**src/rtl/fetch_ctrl.sv**
```systemverilog
`default_nettype none
// ============================================================================
// Module      : fetch_ctrl
// Description : Instruction-fetch sequencer. Owns the architectural PC and
//               computes the next PC: sequential, branch, J or JR. It drives a
//               req/ack instruction-memory port and buffers one fetched
//               instruction for the IF/ID stage. Redirects squash any buffered
//               or in-flight fetch, and there is no delay slot.
// Ports       :
//   clk            in   1   clock, rising edge
//   reset          in   1   asynchronous active-high reset
//   stall          in   1   IF/ID not ready; the buffered instruction is held
//   redirect_valid in   1   decode requests a control-flow change
//   redirect_op    in   2   0 none, 1 BRANCH, 2 J, 3 JR
//   redirect_pc    in   32  PC of the control instruction
//   redirect_imm   in   32  branch word offset / jump index / JR register
//   imem_req       out  1   fetch request, held until imem_ack
//   imem_addr      out  32  fetch address, stable while imem_req=1
//   imem_ack       in   1   imem_rdata is valid this cycle
//   imem_rdata     in   32  instruction word
//   if_valid       out  1   if_pc/if_instr hold a valid instruction
//   if_pc          out  32  PC of the buffered instruction
//   if_instr       out  32  buffered instruction
//   misalign       out  1   sticky flag: a JR target was not word aligned
// Revision    : 1.0 - initial release
// ============================================================================
module fetch_ctrl #(
  parameter logic [31:0] RESET_PC = 32'h0000_3000
) (
  input  logic        clk,
  input  logic        reset,
  input  logic        stall,
  input  logic        redirect_valid,
  input  logic [1:0]  redirect_op,
  input  logic [31:0] redirect_pc,
  input  logic [31:0] redirect_imm,
  output logic        imem_req,
  output logic [31:0] imem_addr,
  input  logic        imem_ack,
  input  logic [31:0] imem_rdata,
  output logic        if_valid,
  output logic [31:0] if_pc,
  output logic [31:0] if_instr,
  output logic        misalign
);

  localparam logic [1:0] c_OP_NONE   = 2'd0;
  localparam logic [1:0] c_OP_BRANCH = 2'd1;
  localparam logic [1:0] c_OP_J      = 2'd2;
  localparam logic [1:0] c_OP_JR     = 2'd3;

  typedef enum logic [1:0] {
    BOOT  = 2'd0,
    FETCH = 2'd1,
    HOLD  = 2'd2,
    DRAIN = 2'd3
  } state_t;

  state_t      state_q;
  logic [31:0] pc_q;
  logic [31:0] pend_pc_q;   // address of a squashed request still awaiting ack
  logic        imem_req_q;
  logic        if_valid_q;
  logic [31:0] if_pc_q;
  logic [31:0] if_instr_q;
  logic        misalign_q;

  logic        w_redir;
  logic [31:0] w_tgt;
  logic        w_jr_misalign;

  // An op code of zero means the redirect strobe carries no request.
  assign w_redir = redirect_valid && (redirect_op != c_OP_NONE);

  always_comb begin
    w_tgt = pc_q;
    unique case (redirect_op)
      c_OP_BRANCH: w_tgt = redirect_pc + 32'd4 + {redirect_imm[29:0], 2'b00};
      c_OP_J:      w_tgt = {redirect_pc[31:28], redirect_imm[25:0], 2'b00};
      c_OP_JR:     w_tgt = {redirect_imm[31:2], 2'b00};
      default:     w_tgt = pc_q;
    endcase
  end

  assign w_jr_misalign = w_redir && (redirect_op == c_OP_JR) &&
                         (redirect_imm[1:0] != 2'b00);

  always_ff @(posedge clk or posedge reset) begin
    if (reset) begin
      state_q    <= BOOT;
      pc_q       <= RESET_PC;
      pend_pc_q  <= 32'd0;
      imem_req_q <= 1'b0;
      if_valid_q <= 1'b0;
      if_pc_q    <= 32'd0;
      if_instr_q <= 32'd0;
      misalign_q <= 1'b0;
    end else begin
      // BOOT ignores redirects, so the flag only follows accepted JR targets.
      if (w_jr_misalign && (state_q != BOOT)) begin
        misalign_q <= 1'b1;
      end

      unique case (state_q)
        BOOT: begin
          // A stale ack from a request cut off by reset is ignored here.
          state_q    <= FETCH;
          imem_req_q <= 1'b1;
        end

        FETCH: begin
          if (w_redir) begin
            pc_q <= w_tgt;
            if (!imem_ack) begin
              // The old request stays on the bus until it is acknowledged.
              pend_pc_q <= pc_q;
              state_q   <= DRAIN;
            end
          end else if (imem_ack) begin
            if_instr_q <= imem_rdata;
            if_pc_q    <= pc_q;
            if_valid_q <= 1'b1;
            pc_q       <= pc_q + 32'd4;
            imem_req_q <= 1'b0;
            state_q    <= HOLD;
          end
        end

        HOLD: begin
          if (w_redir) begin
            if_valid_q <= 1'b0;
            pc_q       <= w_tgt;
            imem_req_q <= 1'b1;
            state_q    <= FETCH;
          end else if (!stall) begin
            if_valid_q <= 1'b0;
            imem_req_q <= 1'b1;
            state_q    <= FETCH;
          end
        end

        DRAIN: begin
          // The last redirect wins, even when it arrives together with the ack.
          if (w_redir) begin
            pc_q <= w_tgt;
          end
          if (imem_ack) begin
            state_q <= FETCH;
          end
        end

        default: begin
          state_q    <= BOOT;
          imem_req_q <= 1'b0;
        end
      endcase
    end
  end

  assign imem_req  = imem_req_q;
  assign imem_addr = (state_q == DRAIN) ? pend_pc_q : pc_q;
  assign if_valid  = if_valid_q;
  assign if_pc     = if_pc_q;
  assign if_instr  = if_instr_q;
  assign misalign  = misalign_q;

endmodule
`default_nettype wire
```
**config.mk**
```make
export PLATFORM = asap7
export DESIGN_NAME = fetch_ctrl
export DESIGN_NICKNAME = d
export VERILOG_FILES = /design/src/rtl/fetch_ctrl.sv
export SDC_FILE = /design/constraint.sdc
export NUM_CORES = 1
export LEC_CHECK = 0
export BUFFER_PORTS_ARGS = -buffer_cell BUFx2_ASAP7_75t_R
export CORE_AREA = 1.5 1.5 25 19.4
export CORNER = TC
export CTS_CLUSTER_DIAMETER = 20
export DETAILED_ROUTE_END_ITERATION = 12
export DIE_AREA = 0 0 26.5 20.9
export MAX_ROUTING_LAYER = M5
export PLACE_DENSITY = 0.66
export SLEW_MARGIN = 25
export SYNTH_ARGS = -nofsm -noshare
export SYNTH_HDL_FRONTEND = slang
export SYNTH_SLANG_ARGS = --single-unit
```
**constraint.sdc**
```tcl
# times in ps, capacitances in fF
create_clock -name clk -period 930 [get_ports clk]
set_input_delay 93 -clock clk [delete_from_list [all_inputs] [get_ports clk]]
set_output_delay 93 -clock clk [all_outputs]
set_load 5 [all_outputs]
```
; ---- Word-level counts from Yosys, hierarchy flattened
; Cells that the tools add are included.
[classes]
n_addsub = 3
n_eq_ne = 13
mux = 23
bitwise = 2
reduce_logical = 18
[ops]
columns = cell, n
row1 = $mux W32, 4
row2 = $pmux W32 S3, 1
row3 = $add A32 B3 Y32 const B, 2
row4 = $pmux W32 S2, 1
row5 = $add A32 B32 Y32, 1
row6 = $mux W2, 6
row7 = $reduce_and A4 Y1, 3
row8 = $reduce_bool A2 Y1, 5
row9 = $ne A3 B3 Y1 const B, 3
row10 = $reduce_and A3 Y1, 3
row11 = $eq A2 B2 Y1 const B, 4
row12 = $mux W1, 8
row13 = $pmux W2 S4, 1
row14 = $ne A2 B2 Y1 const B, 3
row15 = $eq A2 B1 Y1 const B, 2
row16 = $logic_and A1 B1 Y1, 4
row17 = $pmux W1 S3, 1
row18 = $reduce_bool A3 Y1, 1
row19 = $logic_not A2 Y1, 1
row20 = $ne A2 B1 Y1 const B, 1
row21 = $not A1 Y1, 2
row22 = $pmux W1 S2, 1
row23 = $reduce_or A2 Y1, 1
[totals]
register_bits = 133
in_bits = 103
out_inout_bits = 99
word_cells = 67

; ---- Logic depth before layout (Yosys ltp)
; Gate-level depths: netlist of the first run.
[logic_depth]
word_depth = 5
depth_mapped = 13
depth_no_buf = 13

; ---- Worst setup path before layout of the first run
; OpenSTA, ideal clock, no wires.
[synth_path]
kind = register to register
from = reg pc_q[4]
to = reg pc_q[30]
setup_ps = 19.0
arrival_time_ps = 469.3
required_ps = 911.0
path_slack_ps = 441.7
stages_incl_launch_ff = 11
path_buffers = 0
period_less_slack_ps = 488.3
cell_sequence = DFFASRHQNx1 OR3x1 OR5x1 OR4x1 OR4x1 OR5x1 OR3x1 NAND2x1 AO21x1 OA21x2 AO31x2
[synth_between]
elab_chain_cells = 4
[synth_lines]
columns = element, line_no
row1 = start: declaration, 60  ; logic [31:0] pc_q;
row2 = start signal: assignment, 113  ; pc_q <= w_tgt;
row3 = start signal: assignment, 123  ; pc_q <= pc_q + 32'd4;
row4 = start signal: assignment, 132  ; pc_q <= w_tgt;
row5 = $add A32 B3 Y32, 123
row6 = $mux W32, 119  ; end else if (imem_ack) begin
row7 = $mux W32, 112  ; if (w_redir) begin
row8 = $pmux W32 S2, 104  ; unique case (state_q)
; Every way passes these cells. The select of a mux whose other input is x is not followed.
; A chain may end at the register's enable or synchronous reset.

; ---- Worst setup path after layout of the first run
[layout_path]
from = reg pc_q[2]
to = reg pc_q[30]
; The elaborated chain is that of the path after synthesis.

==> results of run 1 <==
## metal layers
metal	routed length (um)	track usage [%]	part of all wire [%]	vias up
M1	-	-	-	4423
M2	1770	23.2	44	6649
M4	427	2.46	11	162
M5	182	2.56	4.5	0
M6	0	-	0	0
M3	1640	14.0	41	855
M7	0	-	0	-
## flip-flops by register name, indices dropped and copies added (netlist names)
name and cells:
imem_req 1, pend_pc_q 32, misalign 1, pc_q 32
if_instr 32, if_pc 32, if_valid 1, state_q 2
## layout make-up
class,count,area (um2)
Clock buffer,18,5.38
Clock inverter,13,1.46
Fill cell,2065,234
Inverter,105,4.64
Multi-Input combinational cell,838,89.8
Sequential cell,133,50.4
Tap cell,130,3.79
Tie cell,133,5.82
Timing Repair Buffer,213,16.5
## kinds of logic (layout without fill, tap and decap cells)
kind of cell | after synthesis | after routing | synth area share [%]
XOR/XNOR | 82 | 82 | 8.70
buffers and inverters | 191 | 349 | 7.22
AND/OR/NAND/NOR | 325 | 325 | 19.4
adder cells (fa/ha/maj) | 28 | 28 | 2.48
flip-flops | 133 | 133 | 33.3
other | 1 | 133 | 0.0289
AO/OA/AOI/OAI | 403 | 403 | 28.9
## Yosys cell counts (5+ instances only)
library cell | instances | area (um2)
OA21x2 | 111 | 11.3
XNOR2x2 | 22 | 3.53
AO21x1 | 120 | 10.5
AOI21x1 | 71 | 8.28
OR2x2 | 17 | 1.49
XOR2x2 | 60 | 9.62
OR5x1 | 6 | 0.700
BUFx2 | 82 | 5.98
OR4x1 | 10 | 1.02
AO221x1 | 21 | 3.06
INVx1 | 105 | 4.59
NOR2x1 | 16 | 1.40
OR3x1 | 31 | 2.71
AO32x1 | 14 | 1.63
DFFASRHQNx1 | 133 | 50.4
NAND2x1 | 64 | 5.60
AND2x2 | 117 | 10.2
NOR3x1 | 5 | 0.802
AND4x1 | 8 | 0.816
AOI22x1 | 5 | 0.729
MAJx2 | 27 | 3.54
AND3x1 | 49 | 4.29
OA211x2 | 24 | 2.80
OAI21x1 | 23 | 2.68
## stage by stage
step | hold slack, ps | std cells | utilization [%]
global placement | 56.8 | 1550 | 41.3
floorplan | 55.3 | 1295 | -
global route | 13.6 | 1583 | 43.2
finish | 16.5 | 1583 | 43.2
detailed placement | 57.4 | 1550 | 41.3
CTS | 37.2 | 1581 | 43.0
## how the worst min path moves through the flow
stage                  startpoint       endpoint  slack, ps  depth (start not counted)
floorplan            pend_pc_q[5]   pend_pc_q[5]         55                          1
global placement    pend_pc_q[20]  pend_pc_q[20]         57                          1
detailed placement  pend_pc_q[10]  pend_pc_q[10]         57                          1
CTS                 imem_rdata[9]    if_instr[9]         37                          2
global route                reset       if_pc[9]         14                          2
finish                      reset       if_pc[8]         16                          2
## worst max-delay path: stages, from the launching register on
cell and delay (ps):
DFFASRHQNx1 79, OR3x1 52, OR5x1 68, OR4x1 62, OR4x1 58, OR5x1 66, OR3x1 36, NAND2x1 11
AO21x1 31, OA21x2 25, AO31x2 24
## where the power goes
group	internal, mW	switching [mW]
combinational	0.234	0.299
sequential	0.282	0.0737
clock	0.130	0.0874
==> key figures, run 1 <==
Status
  – Status: finished clean

Layout
  – Commonest non-fill, non-tap cells in the layout: BUFx2 (202), DFFASRHQNx1 (133), TIEHIx1 (133)
  – Commonest non-fill, non-tap cell in the layout: BUFx2
  – Share of cells above drive strength 1: 43.6%
  – Antenna fix cells: 0
  – Final net count: 1545
  – Area grow syn2layout: 17.6%
  – Fin area: 178 um2

Global routing
  – Pin count of the biggest net entering global routing: 115
  – First-pass GRT wire length: 6040 um
  – Number of global-route vias before repair: 10500
  – Total GRT Usage: 11.1%
  – Total gr overflow: 0

Worst setup path
  – WP data arrival: 594 ps
  – CP Capture Point: pc_q[30]
  – CP Capture Type: flip-flop
  – R2R setup slack: 392 ps
  – Crit Reg-Reg Endpoint: pc_q[30]
  – Worst Path Required: 986 ps
  – R2R Path Start: pc_q[2]
  – Crit path launch type: flip-flop
  – R2R depth: 10
  – CP max FO: 7
  – CP startpoint: pc_q[2]
  – Kind of critical path: reg -> reg

Timing
  – Final Hold Viols: 0
  – Final max-slew violation count: 0
  – Clock Skews: 7.39 ps
  – Final period utilization: 57.8%
  – RSZ-0062 raised after global routing: false
  – TNS Setup: 0 ps
  – Final worst setup slack: 392 ps
  – Final setup violation count: 0
  – Fmax: 1.86 GHz
  – Slew @ Worst Pin: 207 ps
  – Worst slew margin: 35.4%
  – Fin crit period: 538 ps

Clocking
  – CTS tree: done
  – Clock Latency Late Sink: 79 ps
  – Clock sinks: 133
  – Post-CTS resize count: 0
  – Clk Tree Root Cell: BUFx8
  – Reg clk slew, reported paths: 13 ps
  – Hold Buf Count CTS: 0
  – Setup Buffers After CTS: 0
  – Num CTS Buffers: 17
  – Max H-tree Level: 4
  – Max clock buf depth: 2

Synth
  – Synthesized cell area: 151 um2
  – Asr flop ratio synth: 100%
  – Post-synthesis cell type count: 37
  – Synth warn: 1
  – Mapped Cells: 1163
  – Top_reg_cell synth: DFFASRHQNx1
  – Syn Area/Cell: 0.130 um2
  – Synth Register Bits: 133
  – Post-synthesis sequential area ratio: 33.3%

Power
  – Leak: 131 nW
  – PD cells: 6230 mW/mm2
  – Worst vdd ir: 0.00192 V
  – Final Power: 1.11 mW

Die
  – Num rows: 65
  – Initial core utilization: 36.8%
  – Die Wd: 26.5 um
  – Die Area: 554 um2
  – Total core area: 411 um2
  – # IOs: 202
  – Die Ht: 20.9 um

Route
  – Total Routed Length: 4020 um
  – First-pass DRT Iterations: 5
  – DRC Markers: 0
  – Routed vias/inst: 7.64
  – Drt initial violations: 284
  – Drt wl/cell: 2.54 um
  – Routed via count: 12100
  – Post-detailed-route count of antenna-violating nets: 0

Hold path
  – Hold WC Path Type: in -> async

Place
  – Dpl ws: 405 ps
  – Routability congestion estimate: 0.648
  – Dpl cell area: 170 um2
  – Port-buffer cells: 201
  – Dpl hpwl: 3040 um

Run
  – Max-cap violations: 0
No activity file was read; power rests on OpenSTA's default activity.
==> inputs of run 2 (changes only) <==
clock period = 510 ps   (was 930 ps; I/O delays follow)
==> key figures, run 2 (same netlist as run 1, synthesis figures left out) <==
Status
  – Status: finished clean (unchanged)

Clocking
  – CTS tree: done (unchanged)
  – Clock sinks: 133 (unchanged)
  – Max H-tree Level: 4 (unchanged)
  – Post-CTS resize count: 0 (unchanged)
  – Num CTS Buffers: 17 (unchanged)
  – Hold Buf Count CTS: 32 (was 0)
  – Setup Buffers After CTS: 0 (unchanged)
  – Reg clk slew, reported paths: 13 ps (about the same)
  – Clock Latency Late Sink: 81 ps (was 79 ps)
  – Clk Tree Root Cell: BUFx8 (unchanged)
  – Max clock buf depth: 2 (unchanged)

Place
  – Dpl hpwl: 3020 um (was 3040 um)
  – Port-buffer cells: 201 (unchanged)
  – Routability congestion estimate: 0.643 (was 0.648)
  – Dpl ws: 28.4 ps (was 405 ps)

Power
  – Final Power: 2.06 mW (was 1.11 mW)
  – PD cells: 11300 mW/mm2 (was 6230 mW/mm2)
  – Leak: 136 nW (was 131 nW)
  – Worst vdd ir: 0.00389 V (was 0.00192 V)

Layout
  – Sequential cell area: 50.4 um2 (unchanged)
  – Area grow syn2layout: 20.8% (was 17.6%)
  – Antenna fix cells: 0 (unchanged)
  – Final net count: 1597 (was 1545)
  – Commonest non-fill, non-tap cells in the layout: BUFx2 (235), DFFASRHQNx1 (133), TIEHIx1 (133) (was BUFx2 (202), DFFASRHQNx1 (133), TIEHIx1 (133))
  – Share of cells above drive strength 1: 45.6% (was 43.6%)
  – Multi-input logic area: 89.8 um2 (unchanged)
  – Commonest non-fill, non-tap cell in the layout: BUFx2 (unchanged)
  – Final core utilization: 44.4% (was 43.2%)
  – Fillers: 2104 (was 2065)

Route
  – Post-detailed-route count of antenna-violating nets: 0 (unchanged)
  – Drt wl/cell: 2.44 um (was 2.54 um)
  – DRC Markers: 0 (unchanged)
  – Routed vias/inst: 7.42 (was 7.64)
  – First-pass DRT Iterations: 4 (was 5)
  – Routed via count: 12100 (about the same)
  – Total Routed Length: 3990 um (was 4020 um)
  – Drt initial violations: 269 (was 284)

Die
  – Die Wd: 26.5 um (unchanged)
  – Die Ht: 20.9 um (unchanged)
  – Total core area: 411 um2 (unchanged)
  – Num rows: 65 (unchanged)
  – # IOs: 202 (unchanged)
  – Initial core utilization: 36.8% (unchanged)
  – Die Area: 554 um2 (unchanged)

Worst setup path
  – Worst path max stage delay: 69 ps (was 79 ps)
  – CP max FO: 6 (was 7)
  – CP top delay family: simple AND/OR/NAND/NOR gates (unchanged)
  – Worst-path cell chain: OR3x1 > OR5x1 > OR4x1 > OR4x1 > OR5x1 > OR3x1 > NAND2x1 > AO21x1 > OA21x2 > AO31x2 (unchanged)
  – Worst Path Required: 569 ps (was 986 ps)
  – Critical path's slowest cell: DFFASRHQNx1 (unchanged)
  – WP data arrival: 542 ps (was 594 ps)
  – Crit path launch type: flip-flop (unchanged)
  – Kind of critical path: reg -> reg (unchanged)
  – Buffers & Inverters on Critical Path: 0 (unchanged)
  – CP Capture Type: flip-flop (unchanged)

Timing
  – Final period utilization: 94.6% (was 57.8%)
  – Slew @ Worst Pin: 256 ps (was 207 ps)
  – Worst slew margin: 19.9% (was 35.4%)
  – TNS Setup: 0 ps (unchanged)
  – Clock Skews: 10.5 ps (was 7.39 ps)
  – RSZ-0062 raised after global routing: false (unchanged)
  – Final max-slew violation count: 0 (unchanged)
  – Fin crit period: 483 ps (was 538 ps)
  – Final setup violation count: 0 (unchanged)
  – Final worst setup slack: 27.3 ps (was 392 ps)
  – Final Hold Viols: 0 (unchanged)
  – Fmax: 2.07 GHz (was 1.86 GHz)

Run
  – Max-cap violations: 0 (unchanged)

Global routing
  – Pin count of the biggest net entering global routing: 114 (was 115)
  – Total GRT Usage: 11.1% (about the same)
  – Number of global-route vias before repair: 10700 (was 10500)
  – First-pass GRT wire length: 6010 um (was 6040 um)
  – Total gr overflow: 0 (unchanged)

Hold path
  – Hold WC Path Type: in -> reg (was in -> async)
## run 2: cell count changes in the layout (fill, tap and decap cells not counted), sizes merged
cell / change
INV: -1
CKINVDC: +2
BUF: +52
## run 2: layout make-up
cell class	count	share of cell area [%]
Sequential cell	133	27.6
Inverter	105	2.54
Clock inverter	14	1.13
Tap cell	130	2.08
Tie cell	133	3.19
Multi-Input combinational cell	838	49.2
Clock buffer	18	3.02
Timing Repair Buffer	265	11.2
## run 2: final timing paths
path / startpoint / end / slack, ps / cells past startpoint
setup / recovery: pc_q[3] / pc_q[30] / 27 / 10
hold / removal: redirect_pc[1] / pc_q[1] / 3 / 3
setup reg to reg: pc_q[3] / pc_q[30] / 27 / 10
hold reg to reg: pend_pc_q[22] / pend_pc_q[22] / 56 / 1
max in group asynchronous: reset / pend_pc_q[14] / 358 / 6
min in group asynchronous: reset / if_pc[31] / 15 / 4
## run 2: per-stage QoR
| stage | hold WS (ps) | cell area (um2) | cells |
|---|---|---|---|
| 2_1_floorplan | 55.3 | 157 | 1295 |
| 3_3_place_gp | 56.8 | 172 | 1568 |
| 3_5_place_dp | 57.5 | 172 | 1568 |
| 4_1_cts | 3.34 | 182 | 1632 |
| 5_1_grt | 0.974 | 183 | 1636 |
| 6_report | 2.75 | 183 | 1636 |
## run 2: per-layer routing
layer	GRT usage (%)	wire, um	vias to the layer above
M1	-	-	4527
M2	22.4	1720	6660
M3	14.4	1670	789
M4	2.35	397	155
M5	2.77	200	0
M6	-	0	0
M7	-	0	-
## run 2: power by group
part / internal (mW) / switching (mW) / total (mW)
sequential: 0.514 / 0.102 / 0.617
combinational: 0.447 / 0.584 / 1.03
clock: 0.246 / 0.166 / 0.412
## run 2: worst reg2reg max path, stage delays in order (launching register included)
cell         delay (ps)
DFFASRHQNx1          69
OR3x1                49
OR5x1                55
OR4x1                43
OR4x1                54
OR5x1                65
OR3x1                36
NAND2x1              12
AO21x1               31
OA21x2               25
AO31x2               24
==> inputs of run 3 (changes only) <==
CORE_AREA = 1.5 1.5 20.3 15.8   (was 1.5 1.5 25 19.4)
DIE_AREA = 0 0 21.8 17.3   (was 0 0 26.5 20.9)
PLACE_DENSITY = 0.9   (was 0.66)
==> key figures, run 3 (same netlist as run 1, synthesis figures left out) <==
Die
  – Die Area: 377 um2 (was 554 um2)
  – Die Wd: 21.8 um (was 26.5 um)
  – # IOs: 202 (unchanged)
  – Die Ht: 17.3 um (was 20.9 um)
  – Num rows: 52 (was 65)
  – Initial core utilization: 57.5% (was 36.8%)
  – Total core area: 263 um2 (was 411 um2)

Clocking
  – Max H-tree Level: 4 (unchanged)
  – Clock Latency Late Sink: 85 ps (was 81 ps)
  – Reg clk slew, reported paths: 17 ps (was 13 ps)
  – Max clock buf depth: 2 (unchanged)
  – Clk Tree Root Cell: BUFx4 (was BUFx8)
  – Post-CTS resize count: 0 (unchanged)
  – Hold Buf Count CTS: 34 (was 32)
  – Num CTS Buffers: 17 (unchanged)
  – CTS tree: done (unchanged)
  – Clock sinks: 133 (unchanged)
  – Setup Buffers After CTS: 0 (unchanged)

Route
  – Total Routed Length: 3690 um (was 3990 um)
  – DRC Markers: 0 (unchanged)
  – First-pass DRT Iterations: 4 (unchanged)
  – Routed vias/inst: 7.68 (was 7.42)
  – Drt wl/cell: 2.30 um (was 2.44 um)
  – DR WL M4: 592 um (was 397 um)
  – Post-detailed-route count of antenna-violating nets: 0 (unchanged)
  – M3 wire length: 1670 um (about the same)
  – Routed via count: 12300 (was 12100)
  – M2 Wirelength: 1310 um (was 1720 um)
  – Drt initial violations: 374 (was 269)

Worst setup path
  – Crit path launch type: flip-flop (unchanged)
  – WP data arrival: 551 ps (was 542 ps)
  – Worst Path Required: 573 ps (was 569 ps)
  – CP max FO: 6 (unchanged)
  – Kind of critical path: reg -> reg (unchanged)
  – CP Capture Type: flip-flop (unchanged)

Power
  – Sequential share of power: 31.6% (was 29.9%)
  – PD cells: 11000 mW/mm2 (was 11300 mW/mm2)
  – Switching Share: 42.1% (was 41.4%)
  – Clock power frac: 16.2% (was 20.0%)
  – Net Sw Power: 826 uW (was 852 uW)
  – Worst vdd ir: 0.00412 V (was 0.00389 V)
  – Comb pwr share: 52.2% (was 50.1%)
  – Pint: 1.14 mW (was 1.21 mW)
  – Leak: 131 nW (was 136 nW)

Timing
  – Final Hold Viols: 0 (unchanged)
  – RSZ-0062 raised after global routing: false (unchanged)
  – WHS: 4.55 ps (was 2.75 ps)
  – Fmax: 2.05 GHz (was 2.07 GHz)
  – Final setup violation count: 0 (unchanged)
  – Final max-slew violation count: 0 (unchanged)
  – Slew @ Worst Pin: 234 ps (was 256 ps)
  – Final period utilization: 95.7% (was 94.6%)
  – TNS Setup: 0 ps (unchanged)
  – Clock Skews: 6.67 ps (was 10.5 ps)
  – Worst slew margin: 27.0% (was 19.9%)
  – Fin crit period: 488 ps (was 483 ps)

Run
  – Max-cap violations: 0 (unchanged)

Place
  – Dpl hpwl: 2830 um (was 3020 um)
  – Routability congestion estimate: 0.641 (was 0.643)
  – Port-buffer cells: 201 (unchanged)
  – Dpl cell area: 171 um2 (was 172 um2)
  – Placed insts: 1541 (was 1568)

Layout
  – Commonest non-fill, non-tap cell in the layout: BUFx2 (unchanged)
  – Fin area: 179 um2 (was 183 um2)
  – Share of cells above drive strength 1: 45.4% (was 45.6%)
  – Fin cells: 1607 (was 1636)
  – Area grow syn2layout: 18.4% (was 20.8%)
  – Final net count: 1594 (was 1597)
  – Fillers: 1278 (was 2104)
  – Antenna fix cells: 0 (unchanged)
  – Commonest non-fill, non-tap cells in the layout: BUFx2 (235), DFFASRHQNx1 (133), TIEHIx1 (133) (unchanged)

Global routing
  – Pin count of the biggest net entering global routing: 114 (unchanged)
  – M2 usage: 29.7% (was 22.4%)
  – Total gr overflow: 0 (unchanged)
  – Grt M3 use: 21.6% (was 14.4%)
  – Total GRT Usage: 15.2% (was 11.1%)
  – Number of global-route vias before repair: 10900 (was 10700)
  – GRT busiest layer: M2 (unchanged)
  – First-pass GRT wire length: 5820 um (was 6010 um)
  – Routing usage on M4: 3.61% (was 2.35%)

Hold path
  – Hold WC Path Type: in -> reg (unchanged)

Status
  – Status: finished clean (unchanged)
-- run 3: changes by cell type in the layout (fill, tap and decap cells not counted) --
cell / before / now
BUFx10: 1 / 18
CKINVDCx5p33: 2 / 1
INVx3: 2 / 3
BUFx8: 1 / 2
INVx6: 3 / 2
INVx5: 4 / 2
BUFx3: 27 / 25
BUFx4: 0 / 1
BUFx6f: 1 / 2
BUFx24: 2 / 0
BUFx16f: 16 / 0
-- run 3: path summary, 6_finish.rpt --
check / from / to / slack [ps] / depth (start not counted)
setup / recovery: pc_q[6] / pc_q[30] / 22 / 10
max in group asynchronous: reset / pend_pc_q[12] / 359 / 3
min in group asynchronous: reset / if_instr[20] / 6 / 2
hold / removal: imem_rdata[18] / if_instr[18] / 5 / 3
setup reg to reg: pc_q[6] / pc_q[30] / 22 / 10
hold reg to reg: pend_pc_q[11] / pend_pc_q[11] / 57 / 1
-- run 3: through the flow --
| stage | setup slack [ps] | utilization (%) | power [mW] |
|---|---|---|---|
| global placement | 38.0 | 64.9 | 1.62 |
| global route | 17.2 | 68.0 | 2.02 |
| floorplan | 21.7 | - | 1.42 |
| detailed placement | 32.3 | 64.9 | 1.64 |
| finish | 22.1 | 68.0 | 1.96 |
| CTS | 28.7 | 68.0 | 1.96 |
-- run 3: worst max-delay path: stages, from the launching register on --
cell	delay (ps)
DFFASRHQNx1	78
OR3x1	42
OR5x1	54
OR4x1	44
OR4x1	55
OR5x1	67
OR3x1	36
NAND2x1	12
AO21x1	30
OA21x2	25
AO31x2	23
-- run 3: per-layer routing --
layer / vias to the layer above / share of wire (%)
M1: 4521 / -
M7: - / 0
M2: 6495 / 35
M3: 1181 / 45
M5: 0 / 3.2
M4: 142 / 16
M6: 0 / 0
-- run 3: final cells by class --
cell class	instances	area (um2)	share of cell area, %
clock buffer	21	4.13	2.31
clock inverter	11	1.50	0.839
multi-input combinational	838	89.8	50.2
timing repair buffer	262	19.6	11.0
tap	104	3.03	1.69
inverter	105	4.64	2.59
sequential	133	50.4	28.2
tie	133	5.82	3.25
-- run 3: power groups by stage --
stage                     logic, mW  registers, mW  clock network [mW]
after global routing           1.07          0.627               0.329
after detailed placement       1.01          0.625                   0
final                          1.02          0.620               0.318
after CTS                      1.02          0.618               0.318
after global placement         1.00          0.621                   0
after floorplan               0.819          0.596                   0
